### src/rtl/traffic_light_pkg.sv
// Shared lamp encodings, fault codes and monitor state type for the traffic-light blocks.
// Lamp vectors are {red, yellow, green}; exactly one bit set is a legal lamp command.
package traffic_light_pkg;

  localparam logic [2:0] LAMP_OFF    = 3'b000;
  localparam logic [2:0] LAMP_GREEN  = 3'b001;
  localparam logic [2:0] LAMP_YELLOW = 3'b010;
  localparam logic [2:0] LAMP_RED    = 3'b100;

  localparam logic [2:0] FC_NONE         = 3'd0;
  localparam logic [2:0] FC_INVALID      = 3'd1;
  localparam logic [2:0] FC_CONFLICT     = 3'd2;
  localparam logic [2:0] FC_SEQUENCE     = 3'd3;
  localparam logic [2:0] FC_SHORT_YELLOW = 3'd4;
  localparam logic [2:0] FC_STUCK        = 3'd5;

  typedef enum logic {
    ST_MONITOR = 1'b0,
    ST_FAULT   = 1'b1
  } mon_state_t;

  function automatic logic is_one_hot3(input logic [2:0] v);
    return (v == LAMP_GREEN) || (v == LAMP_YELLOW) || (v == LAMP_RED);
  endfunction

  // Legal per-direction steps: hold, red->green, green->yellow, yellow->red.
  function automatic logic is_legal_step(input logic [2:0] prev, input logic [2:0] cur);
    return (prev == cur) ||
           ((prev == LAMP_RED)    && (cur == LAMP_GREEN))  ||
           ((prev == LAMP_GREEN)  && (cur == LAMP_YELLOW)) ||
           ((prev == LAMP_YELLOW) && (cur == LAMP_RED));
  endfunction

endpackage

### src/rtl/light_channel_check.sv
// Per-direction checker: remembers the previous lamp sample and the yellow dwell,
// and flags malformed commands, illegal steps and yellow phases that end too early.
module light_channel_check #(
  parameter int MIN_YELLOW = 2
) (
  input  logic       clock,
  input  logic       reset,
  input  logic       i_en,
  input  logic [2:0] i_sample,
  output logic [2:0] o_prev,
  output logic       o_invalid,
  output logic       o_sequence,
  output logic       o_short_yellow
);
  import traffic_light_pkg::*;

  localparam int CW = $clog2(MIN_YELLOW + 1);

  logic [2:0]    r_prev;
  logic [CW-1:0] r_ycnt;
  logic [CW-1:0] w_ycnt_next;

  always_comb begin
    o_invalid      = !is_one_hot3(i_sample);
    o_sequence     = !is_legal_step(r_prev, i_sample);
    o_short_yellow = (r_prev == LAMP_YELLOW) && (i_sample == LAMP_RED) &&
                     (r_ycnt < CW'(MIN_YELLOW));
  end

  // Counts consecutive yellow samples, saturating at MIN_YELLOW.
  always_comb begin
    w_ycnt_next = '0;
    if (i_sample == LAMP_YELLOW) begin
      if (r_prev != LAMP_YELLOW)
        w_ycnt_next = CW'(1);
      else if (r_ycnt == CW'(MIN_YELLOW))
        w_ycnt_next = r_ycnt;
      else
        w_ycnt_next = r_ycnt + CW'(1);
    end
  end

  always_ff @(posedge clock) begin
    if (reset) begin
      r_prev <= LAMP_RED;
      r_ycnt <= '0;
    end else if (i_en) begin
      r_prev <= i_sample;
      r_ycnt <= w_ycnt_next;
    end
  end

  assign o_prev = r_prev;

endmodule

### src/rtl/light_conflict_monitor.sv
// Safety monitor between a two-direction traffic controller and its lamps: passes commands
// through one cycle late, and on the first rule violation latches a fault and flashes red.
module light_conflict_monitor #(
  parameter int MIN_YELLOW = 2,
  parameter int MAX_HOLD   = 30,
  parameter int FLASH_HALF = 1
) (
  input  logic       clock,
  input  logic       reset,
  input  logic [2:0] A,
  input  logic [2:0] B,
  output logic [2:0] lamp_A,
  output logic [2:0] lamp_B,
  output logic       fault,
  output logic [2:0] fault_code
);
  import traffic_light_pkg::*;

  localparam int HW = $clog2(MAX_HOLD + 1);
  localparam int FW = (FLASH_HALF > 1) ? $clog2(FLASH_HALF) : 1;

  mon_state_t    r_state, w_state_next;
  logic [2:0]    r_lamp_A, w_lamp_A_next;
  logic [2:0]    r_lamp_B, w_lamp_B_next;
  logic          r_fault, w_fault_next;
  logic [2:0]    r_fault_code, w_fault_code_next;
  logic [HW-1:0] r_hold, w_hold_next, w_hold_count;
  logic [FW-1:0] r_flash_cnt, w_flash_cnt_next;

  logic [2:0] w_sample [2];
  logic [2:0] w_prev   [2];
  logic [1:0] w_invalid, w_sequence, w_short;
  logic       w_monitor, w_conflict, w_changed, w_stuck;
  logic [2:0] w_code;

  assign w_sample[0] = A;
  assign w_sample[1] = B;
  assign w_monitor   = (r_state == ST_MONITOR);

  genvar gi;
  generate
    for (gi = 0; gi < 2; gi++) begin : g_chan
      light_channel_check #(
        .MIN_YELLOW(MIN_YELLOW)
      ) u_check (
        .clock         (clock),
        .reset         (reset),
        .i_en          (w_monitor),
        .i_sample      (w_sample[gi]),
        .o_prev        (w_prev[gi]),
        .o_invalid     (w_invalid[gi]),
        .o_sequence    (w_sequence[gi]),
        .o_short_yellow(w_short[gi])
      );
    end
  endgenerate

  // Both directions showing anything but red at once is a conflict.
  assign w_conflict = !A[2] && !B[2];
  assign w_changed  = (A != w_prev[0]) || (B != w_prev[1]);

  always_comb begin
    w_hold_count = '0;
    if (!w_changed)
      w_hold_count = (r_hold == HW'(MAX_HOLD)) ? r_hold : r_hold + HW'(1);
  end

  assign w_stuck = (w_hold_count == HW'(MAX_HOLD));

  // Lowest code wins when several checks fail on the same sample.
  always_comb begin
    w_code = FC_NONE;
    if (|w_invalid)
      w_code = FC_INVALID;
    else if (w_conflict)
      w_code = FC_CONFLICT;
    else if (|w_sequence)
      w_code = FC_SEQUENCE;
    else if (|w_short)
      w_code = FC_SHORT_YELLOW;
    else if (w_stuck)
      w_code = FC_STUCK;
  end

  always_comb begin
    w_state_next      = r_state;
    w_lamp_A_next     = r_lamp_A;
    w_lamp_B_next     = r_lamp_B;
    w_fault_next      = r_fault;
    w_fault_code_next = r_fault_code;
    w_hold_next       = r_hold;
    w_flash_cnt_next  = r_flash_cnt;
    case (r_state)
      ST_MONITOR: begin
        w_lamp_A_next = A;
        w_lamp_B_next = B;
        w_hold_next   = w_hold_count;
        if (w_code != FC_NONE) begin
          w_state_next      = ST_FAULT;
          w_fault_next      = 1'b1;
          w_fault_code_next = w_code;
          w_lamp_A_next     = LAMP_RED;
          w_lamp_B_next     = LAMP_RED;
          w_flash_cnt_next  = '0;
        end
      end
      ST_FAULT: begin
        // Lamp A doubles as the flash phase; both directions always flash together.
        if (r_flash_cnt == FW'(FLASH_HALF - 1)) begin
          w_flash_cnt_next = '0;
          w_lamp_A_next    = (r_lamp_A == LAMP_RED) ? LAMP_OFF : LAMP_RED;
          w_lamp_B_next    = (r_lamp_A == LAMP_RED) ? LAMP_OFF : LAMP_RED;
        end else begin
          w_flash_cnt_next = r_flash_cnt + FW'(1);
        end
      end
      default: begin
        w_state_next = ST_MONITOR;
      end
    endcase
  end

  always_ff @(posedge clock) begin
    if (reset) begin
      r_state      <= ST_MONITOR;
      r_lamp_A     <= LAMP_RED;
      r_lamp_B     <= LAMP_RED;
      r_fault      <= 1'b0;
      r_fault_code <= FC_NONE;
      r_hold       <= '0;
      r_flash_cnt  <= '0;
    end else begin
      r_state      <= w_state_next;
      r_lamp_A     <= w_lamp_A_next;
      r_lamp_B     <= w_lamp_B_next;
      r_fault      <= w_fault_next;
      r_fault_code <= w_fault_code_next;
      r_hold       <= w_hold_next;
      r_flash_cnt  <= w_flash_cnt_next;
    end
  end

  assign lamp_A     = r_lamp_A;
  assign lamp_B     = r_lamp_B;
  assign fault      = r_fault;
  assign fault_code = r_fault_code;

endmodule

### config.mk
export PLATFORM = asap7
export DESIGN_NAME = light_conflict_monitor
export DESIGN_NICKNAME = d
export VERILOG_FILES = /design/src/rtl/traffic_light_pkg.sv /design/src/rtl/light_channel_check.sv /design/src/rtl/light_conflict_monitor.sv
export SDC_FILE = /design/constraint.sdc
export NUM_CORES = 1
export LEC_CHECK = 0
export ABC_CLOCK_PERIOD_IN_PS = 950
export BUFFER_PORTS_ARGS = -buffer_cell BUFx3_ASAP7_75t_R
export CAP_MARGIN = 20
export CORE_UTILIZATION = 30
export CORNER = WC
export CTS_BUF_LIST = BUFx16f_ASAP7_75t_R
export CTS_CLUSTER_SIZE = 25
export DETAILED_ROUTE_END_ITERATION = 16
export MAX_ROUTING_LAYER = M5
export PLACE_DENSITY_LB_ADDON = 0.08
export SYNTH_ARGS = -nofsm -noshare
export SYNTH_HDL_FRONTEND = slang
export SYNTH_SLANG_ARGS = --single-unit
### constraint.sdc
# times in ps, capacitances in fF
create_clock -name clock -period 950 [get_ports clock]
set_input_delay 47.5 -clock clock [delete_from_list [all_inputs] [get_ports clock]]
set_output_delay 47.5 -clock clock [all_outputs]
set_load 5 [all_outputs]
* Word-level counts from Yosys, hierarchy flattened
Cells that the tools add are included.
** Word-level totals
- Bits in registers :: 27
- Latch bits :: 0
- Memory bits (writable) :: 0
- Memory bits (read-only) :: 0
- Input port bits :: 8
- Output and inout bits :: 10
- Logic and storage cells :: 102
- Memories kept :: 0
** Operators by class
- Add/subtract/negate cells :: 4
- Multiply operators :: 0
- Div/mod/pow operators :: 0
- $lt $le $gt $ge :: 2
- Equal/unequal tests :: 27
- Shift operators :: 0
- Mux-type cells :: 24
- Bitwise operators :: 1
- Reductions and logical operators :: 33
** Operator list (count)
- 3-bit two-way mux :: 9
- 3-bit equality test, second input constant :: 5
- 3-bit by 1-bit equality test with 1-bit output, second input constant :: 4
- 3-bit by 2-bit equality test with 1-bit output, second input constant :: 4
- 2-bit two-way mux :: 6
- 3-bit one-hot mux with 2 select lines :: 2
- 1-bit logical OR :: 11
- 5-bit equality test, second input constant :: 2
- 5-bit two-way mux :: 2
- 1-bit logical AND :: 9
- 3-bit equality test :: 2
- 1-bit zero test :: 6
- 3-bit by 2-bit inequality test with 1-bit output, second input constant :: 2
- 3-bit inequality test :: 2
- 3-bit inequality test, second input constant :: 2
- 2-bit AND reduction :: 3
- 2-bit OR reduction :: 3
- 5-bit by 1-bit adder with 5-bit output, second input constant :: 1
- 2-bit by 1-bit adder with 2-bit output, second input constant :: 2
- 2-bit equality test, second input constant :: 2
- 2-bit < comparator, second input constant :: 2
- 1-bit two-way mux :: 4
- 2-bit inequality test, second input constant :: 2
- 3-bit nonzero test :: 1
- 3 further kinds :: 3

* Longest topological paths before layout
Gate-level depths: netlist (run 1).
- Depth after elaboration :: 13
- Mapped depth :: 8

* By module
From an unflattened synthesis (run 1), not the netlist that was laid out.
** Unflattened totals
- Cells, all modules :: 206
- Area, all modules :: 24.378 um2
** Modules (own cells, without submodules)
- light_conflict_monitor :: instances 1, cells an instance 108, area each 13.239 um2, sequential area each 4.666 um2
- light_channel_check :: instances 2, cells an instance 49, area each 5.570 um2, sequential area each 1.458 um2

* Worst setup path before layout (run 1)
No wires, ideal clock.
- Path type :: reg-to-reg
- Start :: reg g_chan[1].u_check.r_prev[0]
- End :: reg r_fault_code[2], in the netlist fault_code[2]
- Data arrival time :: 370.2 ps
- Setup slack :: 552.9 ps
- Cell stages (with the launch flop) :: 8
- Buffers on the path :: 1
- Cell sequence :: DFFHQNx1 XOR2x2 AND3x2 NOR2x1 AOI22x1 AND3x1 OA211x2 BUFx6f
** On the way
- Cells in the longest elaborated chain, start to end :: 12
- Elaborated cells on any way between the ends :: 25
** Ends and longest elaborated chain
- from (decl) :: RTL line light_channel_check.sv:19 : logic [2:0] r_prev;
- from (signal assigned) :: RTL line light_channel_check.sv:48 : r_prev <= i_sample;
- branches (longest 7 deep; another with 5-bit two-way mux)
- 3-bit two-way mux * :: RTL line light_conflict_monitor.sv:77 : else if (|w_sequence)
- 3-bit two-way mux * :: RTL line light_conflict_monitor.sv:75 : else if (w_conflict)
- 3-bit two-way mux * :: RTL line light_conflict_monitor.sv:73 : if (|w_invalid)
- 3-bit nonzero test :: RTL line light_conflict_monitor.sv:98 : if (w_code != FC_NONE) begin
- 2-bit AND reduction (no line)
- to (signal assigned) :: RTL line light_conflict_monitor.sv:137 : r_fault_code <= w_fault_code_next;
- to (decl) :: RTL line light_conflict_monitor.sv:26 : logic [2:0] r_fault_code, w_fault_code_next;
Every way passes the cells marked *.
A chain may end at the register's enable or synchronous reset.

* Worst setup path in the final report (run 1)
- Start :: reg g_chan[1].u_check.r_prev[0]
- End :: reg r_lamp_A[0], in the netlist lamp_A[0]
** On the way
- Cells in the longest elaborated chain, start to end :: 13
- Elaborated cells on any way between the ends :: 26
** Ends and longest elaborated chain
- branches (longest 7 deep; another with 5-bit two-way mux)
- 3-bit two-way mux * :: RTL line light_conflict_monitor.sv:77
- 3-bit two-way mux * :: RTL line light_conflict_monitor.sv:75
- 3-bit two-way mux * :: RTL line light_conflict_monitor.sv:73
- 3-bit nonzero test * :: RTL line light_conflict_monitor.sv:98
- 3-bit two-way mux * :: RTL line light_conflict_monitor.sv:98
- 3-bit one-hot mux with 2 select lines * :: RTL line light_conflict_monitor.sv:93 : case (r_state)
- to (signal assigned) :: RTL line light_conflict_monitor.sv:134 : r_lamp_A <= w_lamp_A_next;
- to (decl) :: RTL line light_conflict_monitor.sv:23 : logic [2:0] r_lamp_A, w_lamp_A_next;
Marks and branches as above.

==> results of run 1 <==
-- report_power, final --
| group | total, mW | switching, mW | internal (mW) |
|---|---|---|---|
| sequential | 0.0274 | 0.000854 | 0.0265 |
| combinational | 0.00956 | 0.00548 | 0.00385 |
| clock | 0.0270 | 0.00953 | 0.0175 |
| total | 0.0640 | 0.0159 | 0.0478 |
-- per-layer routing --
layer / global-route usage [%] / routed length, um / vias up
M1: - / - / 633
M3: 9.498 / 224 / 57
M5: 1.311 / 11 / 0
M6: - / 0 / 0
M7: - / 0 / -
M2: 11.39 / 200 / 850
M4: 1.396 / 22 / 12
-- Yosys cell counts, drive strengths merged --
| cell | n | area share, % |
|---|---|---|
| INV | 30 | 6.0 |
| DFFHQN | 26 | 32 |
| BUF | 15 | 6.7 |
| NAND2 | 15 | 5.5 |
| AND3 | 13 | 4.9 |
| NOR2 | 11 | 4.5 |
| OA21 | 9 | 3.8 |
| AND2 | 8 | 3.9 |
| AO21 | 8 | 2.9 |
| OR4 | 8 | 3.4 |
| AND4 | 6 | 2.6 |
| XOR2 | 6 | 4.3 |
| AND5 | 5 | 3.2 |
| OA211 | 5 | 2.4 |
| XNOR2 | 5 | 3.5 |
| AOI22 | 4 | 2.4 |
| OAI21 | 4 | 2.0 |
| OR2 | 3 | 1.1 |
| AOI21 | 2 | 0.98 |
| NAND3 | 2 | 1.3 |
| AO221 | 1 | 0.61 |
| AO31 | 1 | 0.98 |
| AOI221 | 1 | 0.85 |
| OR3 | 1 | 0.37 |
-- layout make-up --
cell class | instances | area, um^2
Tap cell | 64 | 1.866
Multi-Input combinational cell | 118 | 13.28
Timing Repair Buffer | 18 | 1.560
Fill cell | 382 | 49.76
Clock inverter | 1 | 0.07290
Clock buffer | 3 | 0.9623
Sequential cell | 26 | 7.582
Inverter | 30 | 1.429
-- worst register-to-register path, stage delays in order (launching register included) --
cell,delay [ps]
DFFHQNx1,100
XOR2x2,62
AND3x2,47
NOR2x1,26
AOI22x1,45
AND5x2,77
AND2x4,36
-- state kept, by name, indices dropped and copies added (netlist names) --
register and flops:
r_hold 5, fault_code 3, r_state 1, fault 1
lamp_A 3, lamp_B 3, g_chan.u_check.r_ycnt 4, g_chan.u_check.o_prev 6
-- cell families (layout without fill, tap and decap cells) --
group | after synthesis | in the layout | share of synthesized area, %
DFF | 26 | 26 | 31.75
xor gates and xnor gates | 11 | 11 | 7.753
AOI/OAI and AO/OA | 35 | 35 | 17.03
and+or+nand+nor | 72 | 72 | 30.83
buffers and inverters | 45 | 52 | 12.64
-- per-stage QoR --
stage                     hold WS [ps]  utilization, %
after floorplan                  56.31               -
after global placement           79.17           33.61
after detailed placement         80.72           33.61
after CTS                        25.60           34.97
after global routing             28.64           34.97
final                            24.89           34.97
-- worst paths after layout --
| kind | from | to | cells past startpoint |
|---|---|---|---|
| worst max-delay path | g_chan[1].u_check.o_prev[0] | lamp_A[0] | 6 |
| worst min register to register | fault | fault | 1 |
| worst min-delay path | reset | fault_code[1] | 2 |
| worst max register to register | g_chan[1].u_check.o_prev[0] | lamp_A[0] | 6 |
-- cells in the final DEF (no fill, tap or decap), types with 3 or more instances in the layout --
cell      synthesis  layout
AND2x4            4       4
OR4x1             8       8
AND2x2            4       4
OA21x2            9       9
AND3x1           10      10
AND3x2            3       3
AND4x1            6       6
AO21x1            8       8
XOR2x1            4       4
OAI21x1           4       4
AND5x1            4       4
INVx1            25      25
BUFx16f           0       3
NOR2x1            9       9
XNOR2x2           3       3
OA211x2           5       5
DFFHQNx1         26      26
INVx2             3       3
AOI22x1           4       4
OR2x2             3       3
NAND2x1          15      15
BUFx3             1      17
==> flow_metrics.tcl, run 1 <==
set metrics [dict create \
    cts_sinks 26 \
    cp_top_family "simple AND/OR/NAND/NOR gates" \
    crit_arrival_ps 447 \
    num_rows 32 \
    crit_path_end_kind "register" \
    critical_path.cell_chain "XOR2x2 > AND3x2 > NOR2x1 > AOI22x1 > AND5x2 > AND2x4" \
    grt.total_usage_pct 6.310 \
    p_per_area_mw_per_mm2 2391 \
    placed_area_um2 25.72 \
    ys_ff_latch 26 \
    dp.cells 256 \
    detailedPlace.worstSlack_ps 536.0 \
    io_buffers 17 \
    chipHeight_um 10.92 \
    first_pass_iters 3 \
    final_cell_area_um2 26.75 \
    fin_worst_skew_ps 2.710 \
    setup_slack_ps 538.6 \
    cts_resized 0 \
    start_util_pct 31.21 \
    final_antenna_net_count 0 \
    dieArea_um2 119.3 \
    fin_tns_setup_ps 0 \
    h-tree-depth 1 \
    outcome "complete, no violations" \
    drv_cap 0 \
    routed-via-count 1552 \
    synth_seq_area_share_pct 31.75 \
    place_hpwl_um 338.7 \
    yosys_warnings 1 \
    gp_congestion 0.5504 \
    critical-path-max-stage-delay_ps 100 \
    pin_count 18 \
    reg2reg_setup_slack_ps 539 \
    period_minus_slack_ps 411.4 \
    diodes 0 \
    insertion_delay_ps 53 \
    startpoint_type "register" \
    cts_setup_buffers 0 \
    final_cells 260 \
    finalSetupViolCount 0 \
    cts_tree "built" \
    grt_max_degree 26 \
    synth_nets 197 \
    rsz0062_at_grt "false" \
    grt_pass1_vias 1534 \
    cp_slowest_cell "DFFHQNx1" \
    drc 0 \
    syn-mean-instance-area_um2 0.1264 \
    peakVddDrop_v 0.0008740 \
    core_um2 76.52 \
    wl_um 459 \
    relSlewSlack_pct 38.54 \
    drive_gt1_share_pct 32.65 \
    p_leak_nw 322.2 \
    cp_num_buf_inv 0 \
    die_w_um 10.92 \
    synthCells 189 \
    clk_pin_slew_worst_paths_ps 18 \
    wl_per_cell_um 1.765 \
    nets 205 \
    cts_buffers 3 \
    grt_pass1_wl_um 747 \
    synth.distinct_cells 36 \
    synthesis.area_um2 23.88 \
    ctsHoldBuffers 0 \
    tightest_slew_ps 196.7 \
    clock_path_buffers 2 \
    overflow 0 \
    drt_iter0_drc 55 \
    vias_per_cell 5.969 \
    finalHoldViolations 0 \
    fmax_mhz 2431 \
    timing.final.crit_share_pct 43.30 \
    cts-root-buf "BUFx16f" \
    fin_total_pwr_uw 63.97 \
    maxSlewViolCount 0 \
    syn_to_final_growth_pct 12.03 \
    required_ps 985 \
    critical_path_class "register to register" \
    crit_fanout 5 \
    hp-class "primary input to register" \
]
Power figures use the tool's default switching activity.
==> run 2, diff against run 1 <==
ABC_CLOCK_PERIOD_IN_PS = 340   (was 950)
clock period = 340 ps   (was 950 ps; I/O delays follow)
==> run 2 against run 1 <==
The run now ends with negative setup slack unresolved; combinational power grew to 3.6 times the previous value; utilization is 5.1 points higher; sequential share of layout area is 3.6 points lower; maximum frequency is 6.9% higher; hold slack worse by 7.7 ps; non-clock buffer count is 43 higher; die area stayed put; critical path depth stayed put; register-to-register slack worse by 580 ps; power grew to 2.9 times the previous value; worst setup slack worse by 580 ps.
==> flow_metrics.tcl, run 2 (synthesis gave the netlist of run 1 again) <==
set metrics [dict create \
    fin_tns_setup_ps -476.4 \
    fin_total_pwr_uw 185.0 \
    drc 0 \
    maxSlewViolCount 0 \
    drive_gt1_share_pct 46.86 \
    final_common_cell "BUFx2" \
    hp-class "primary input to register" \
    first_pass_iters 3 \
    timing.final.crit_share_pct 113.2 \
    worstHoldPathCells 3 \
    die_w_um 10.92 \
    grt_pass1_wl_um 807 \
    drv_cap 0 \
    r2r.worst_path.cells 6 \
    io_buffers 17 \
    gp_congestion 0.5914 \
    min_delay_worst_endpoint "fault" \
    crit_path_end_kind "register" \
    critical_path_class "register to register" \
    finalSetupViolCount 15 \
    h-tree-depth 1 \
    layout_common_cells "BUFx2 (36), DFFHQNx1 (26), INVx1 (25)" \
    fin_worst_skew_ps 2.898 \
    start_util_pct 31.21 \
    cts_tree "built" \
    reg2reg_from "g_chan[1].u_check.o_prev[2]" \
    grt.total_usage_pct 6.703 \
    p_leak_nw 404.0 \
    crit_fanout 5 \
    violations "negative setup slack" \
    dieArea_um2 119.3 \
    placed_area_um2 28.64 \
    num_rows 32 \
    finalHoldViolations 0 \
    final_antenna_net_count 0 \
    syn_to_final_growth_pct 28.45 \
    clk_pin_slew_worst_paths_ps 18 \
    min_from "reset" \
    setup_slack_ps -44.79 \
    cts_buffers 3 \
    required_ps 375 \
    diodes 0 \
    r2r_end "lamp_B[1]" \
    outcome "finished with violations" \
    clock_path_buffers 2 \
    place_hpwl_um 390.4 \
    wl_per_cell_um 1.601 \
    routed-via-count 1728 \
    startpoint_type "register" \
    drt_iter0_drc 15 \
    relSlewSlack_pct 71.52 \
    period_minus_slack_ps 384.8 \
    rsz0062_at_grt "true" \
    insertion_delay_ps 52 \
    core_um2 76.52 \
    fillers 399 \
    reg2reg_setup_slack_ps -45 \
    crit_arrival_ps 420 \
    tightest_slew_ps 91.14 \
    pin_count 18 \
    nets 248 \
    cts-root-buf "BUFx16f" \
    vias_per_cell 5.703 \
    p_per_area_mw_per_mm2 6030 \
    wl_um 485 \
    cts_sinks 26 \
    peakVddDrop_v 0.002175 \
    fmax_mhz 2599 \
    final_cell_area_um2 30.68 \
    chipHeight_um 10.92 \
    grt_max_degree 19 \
    largest_register_ffs 6 \
    overflow 0 \
    grt_pass1_vias 1757 \
]
-- run 2: cell types whose count changed in the layout (fill, tap and decap cells not counted), moves of 2 or more --
cell    change
BUFx3       +5
BUFx6f      +3
NOR2x2      +2
AND3x1      -2
BUFx2      +35
AND3x4      +3
NOR2x1      -2
-- run 2: worst max path at each step --
stage / startpoint / endpoint / slack, ps / depth (start not counted)
6_report: g_chan[1].u_check.o_prev[2] / lamp_B[1] / -45 / 6
5_1_grt: g_chan[0].u_check.o_prev[1] / fault_code[0] / -58 / 7
4_1_cts: g_chan[1].u_check.o_prev[2] / lamp_B[2] / -44 / 7
3_5_place_dp: g_chan[0].u_check.o_prev[1] / lamp_A[1] / -52 / 6
3_3_place_gp: g_chan[0].u_check.o_prev[0] / lamp_B[1] / -48 / 6
2_1_floorplan: g_chan[0].u_check.o_prev[2] / lamp_A[0] / -47 / 6
-- run 2: worst max-delay path: stages, from the launching register on --
cell and delay (ps):
DFFHQNx1 104, XOR2x1 53, AND3x4 51, NAND2x2 21, OA21x2 40, AND5x2 66
AND2x4 33
-- run 2: timing repair --
action                                  CTS  global route
endpoints found under the setup margin   16            18
hold endpoints to repair                  3             0
setup buffers                             5             3
gates resized for setup                  10             3
pin swaps                                 9             6
hold buffers                              1             0
cloned                                    0             0
-- run 2: area by class of cell --
type	count	area, um^2	area share, %
multi-input cells	118	13.79	44.96
flip-flops and latches	26	7.582	24.71
repair buffers	61	4.986	16.25
well taps	64	1.866	6.084
inverters	30	1.429	4.658
clock buffers	3	0.9623	3.137
clock inverters	1	0.05832	0.1901
-- run 2: through the flow --
stage          util, %  worst slack (ps)  std cells  hold WS [ps]
3_3_place_gp     37.42            -47.86        291         51.30
3_5_place_dp     37.42            -51.74        291         51.98
5_1_grt          40.09            -58.03        303         20.51
2_1_floorplan        -            -46.71        189         24.71
6_report         40.09            -44.79        303         17.23
4_1_cts          39.82            -44.34        301         18.91
-- run 2: routing by layer --
metal	global-route usage (%)	wire (um)	vias to the layer above
M4	1.196	30	8
M6	-	0	0
M3	10.86	244	64
M7	-	0	-
M5	1.001	7	0
M2	11.79	202	933
M1	-	-	723
-- run 2: report_power, final --
group          internal (mW)  switching (mW)  leakage [nW]  total, mW
sequential            0.0740         0.00215          71.6     0.0762
clock                 0.0484          0.0263          21.9     0.0747
combinational         0.0159          0.0178           311     0.0340
total                  0.138          0.0462           404      0.185
==> run 3, diff against run 2 <==
ABC_AREA = 1   (was unset)
==> run 3 against run 2 <==
The flow finishes with violations (negative hold slack, negative setup slack); power grew 6.3%; wire length shrank 0.41%; die area down 1.0%; worst setup slack lost 31 ps; sequential power hardly changed; maximum frequency shrank 7.4%; register-to-register slack got worse by 31 ps; clock power is 2% higher; area after synthesis is 1.2% lower; sequential cell count did not move; critical endpoint is now fault_code[0]; highest routed layer unchanged.
==> flow_metrics.tcl, run 3 <==
set metrics [dict create \
    fmax_mhz 2405 \
    synthTopCellsByArea "DFFHQNx1 (32%), NOR2x1 (6.7%), AOI21x1 (5.9%)" \
    fin_worst_skew_ps 2.186 \
    diodes 0 \
    finalSetupViolCount 17 \
    drv_cap 0 \
    clock_path_buffers 2 \
    cts_buffers 3 \
    reg2reg_setup_slack_ps -76 \
    ys.flop_type "DFFHQNx1" \
    crit_arrival_ps 446 \
    violations "negative hold slack, negative setup slack" \
    grt_max_degree 22 \
    place_hpwl_um 384.4 \
    detailedPlace.worstSlack_ps -90.64 \
    maxSlewViolCount 0 \
    vias_per_cell 5.263 \
    endpoint "fault_code[0]" \
    synth_nets 200 \
    layout_common_cells "BUFx2 (44), BUFx3 (32), INVx1 (29)" \
    fin_total_pwr_uw 196.6 \
    grt_pass1_wl_um 788 \
    start_util_pct 31.02 \
    dp.cells 318 \
    fin_tns_setup_ps -940.8 \
    ctsHoldBuffers 0 \
    wl_per_cell_um 1.459 \
    syn_to_final_growth_pct 38.07 \
    synth_compound_area_share_pct 17.43 \
    yosys-top-cells-count "INVx1 (29), DFFHQNx1 (26), NOR2x1 (18)" \
    chipHeight_um 10.87 \
    pin_count 18 \
    cts_sinks 26 \
    synth-simple-area-share_pct 35.23 \
    final_cells 331 \
    hp-class "primary input to register" \
    first_pass_iters 3 \
    p_per_area_mw_per_mm2 6037 \
    cts_tree "built" \
    core_um2 76.05 \
    wl_um 483 \
    utilization_pct 42.83 \
    yosysTopAreaCell "DFFHQNx1" \
    dieArea_um2 118.1 \
    syn-mean-instance-area_um2 0.1229 \
    grt_pass1_vias 1763 \
    critical_path_class "register to register" \
    clk_pin_slew_worst_paths_ps 18 \
    cts-root-buf "BUFx16f" \
    required_ps 370 \
    crit_path_end_kind "register" \
    placed_area_um2 30.43 \
    h-tree-depth 1 \
    synth_comb_area_leader "simple AND/OR/NAND/NOR gates" \
    gp_congestion 0.5641 \
    final_cell_area_um2 32.57 \
    synth_xor_area_share_pct 6.119 \
    p_leak_nw 426.0 \
    routed-via-count 1742 \
    die_w_um 10.87 \
    insertion_delay_ps 52 \
    synthAdderAreaFrac_pct 0 \
    peakVddDrop_v 0.002179 \
    crit_fanout 4 \
    synthCells 192 \
    relSlewSlack_pct 45.14 \
    period_minus_slack_ps 415.7 \
    reg2reg_from "g_chan[0].u_check.o_prev[0]" \
    synth_seq_area_share_pct 32.14 \
    setup_slack_ps -75.72 \
    cp-startpoint "g_chan[0].u_check.o_prev[0]" \
    outcome "finished with violations" \
    yosys_warnings 1 \
    synth.distinct_cells 25 \
    finalHoldViolations 3 \
    timing.final.crit_share_pct 122.3 \
    async_reset_ff_share_pct 0 \
    ys_ff_latch 26 \
    hold_ws_ps -1.158 \
    synth.top_cell.area_share_pct 32.14 \
    final_common_cell "BUFx2" \
    nets 276 \
    synthesis.area_um2 23.59 \
    r2r_end "fault_code[0]" \
    final_antenna_net_count 0 \
    overflow 0 \
    synth.most_common_cell "INVx1" \
    drive_gt1_share_pct 45.69 \
    rsz0062_at_grt "true" \
    io_buffers 17 \
    tightest_slew_ps 175.5 \
    drt_iter0_drc 15 \
    num_rows 32 \
    largest_register_ffs 6 \
    startpoint_type "register" \
    grt.total_usage_pct 6.722 \
    drc 0 \
    r2r.worst_path.cells 11 \
]
[run 3: worst max-delay path: stages, from the launching register on]
cell	delay (ps)
DFFHQNx1	93
NAND2x1	42
BUFx2	38
NAND2x1	15
AOI21x1	22
NOR2x1	20
NOR2x1	25
NAND3x1	24
OAI21x1	38
BUFx3	42
NAND2x1	16
AOI21x1	18
[run 3: metal layers]
layer  up-vias  wire [um]  part of all wire (%)  track usage [%]
M7           -          0                     0                -
M5           0         10                   2.1            1.424
M4           8         17                   3.5            1.003
M6           0          0                     0                -
M3          44        235                    49            10.73
M2         927        220                    46            11.78
M1         763          -                     -                -
[run 3: area by class of cell]
| cell class | count | area (um^2) |
|---|---|---|
| inverters | 30 | 1.341 |
| clock buffers | 3 | 0.9623 |
| fillers | 414 | 43.48 |
| flip-flops and latches | 26 | 7.582 |
| repair buffers | 80 | 6.590 |
| well taps | 64 | 1.866 |
| multi-input cells | 127 | 14.16 |
| clock inverters | 1 | 0.07290 |
[run 3: power breakdown]
part | total (mW) | internal (mW) | switching [mW]
clock network | 0.0765 | 0.0488 | 0.0276
logic | 0.0438 | 0.0208 | 0.0226
registers | 0.0764 | 0.0744 | 0.00187
[run 3: kinds of logic after synthesis]
logic type / after synthesis
buf+inv: 39
xor+xnor: 9
flops: 26
simple gates: 80
compound gates: 38
[run 3: what timing repair did]
| item | in CTS | in global routing |
|---|---|---|
| setup buffers | 10 | 5 |
| pin swaps | 15 | 7 |
| gates resized for setup | 7 | 7 |
| endpoints found under the setup margin | 19 | 19 |
[run 3: worst min-delay path by stage]
| stage | start | to | slack, ps | cells after the start |
|---|---|---|---|---|
| 6_report | reset | fault | -1 | 2 |
| 5_1_grt | reset | fault | 3 | 2 |
| 4_1_cts | reset | fault | 0.4 | 2 |
| 3_5_place_dp | reset | fault | 58 | 2 |
| 3_3_place_gp | reset | fault | 58 | 2 |
| 2_1_floorplan | A[0] | lamp_A[0] | 22 | 1 |
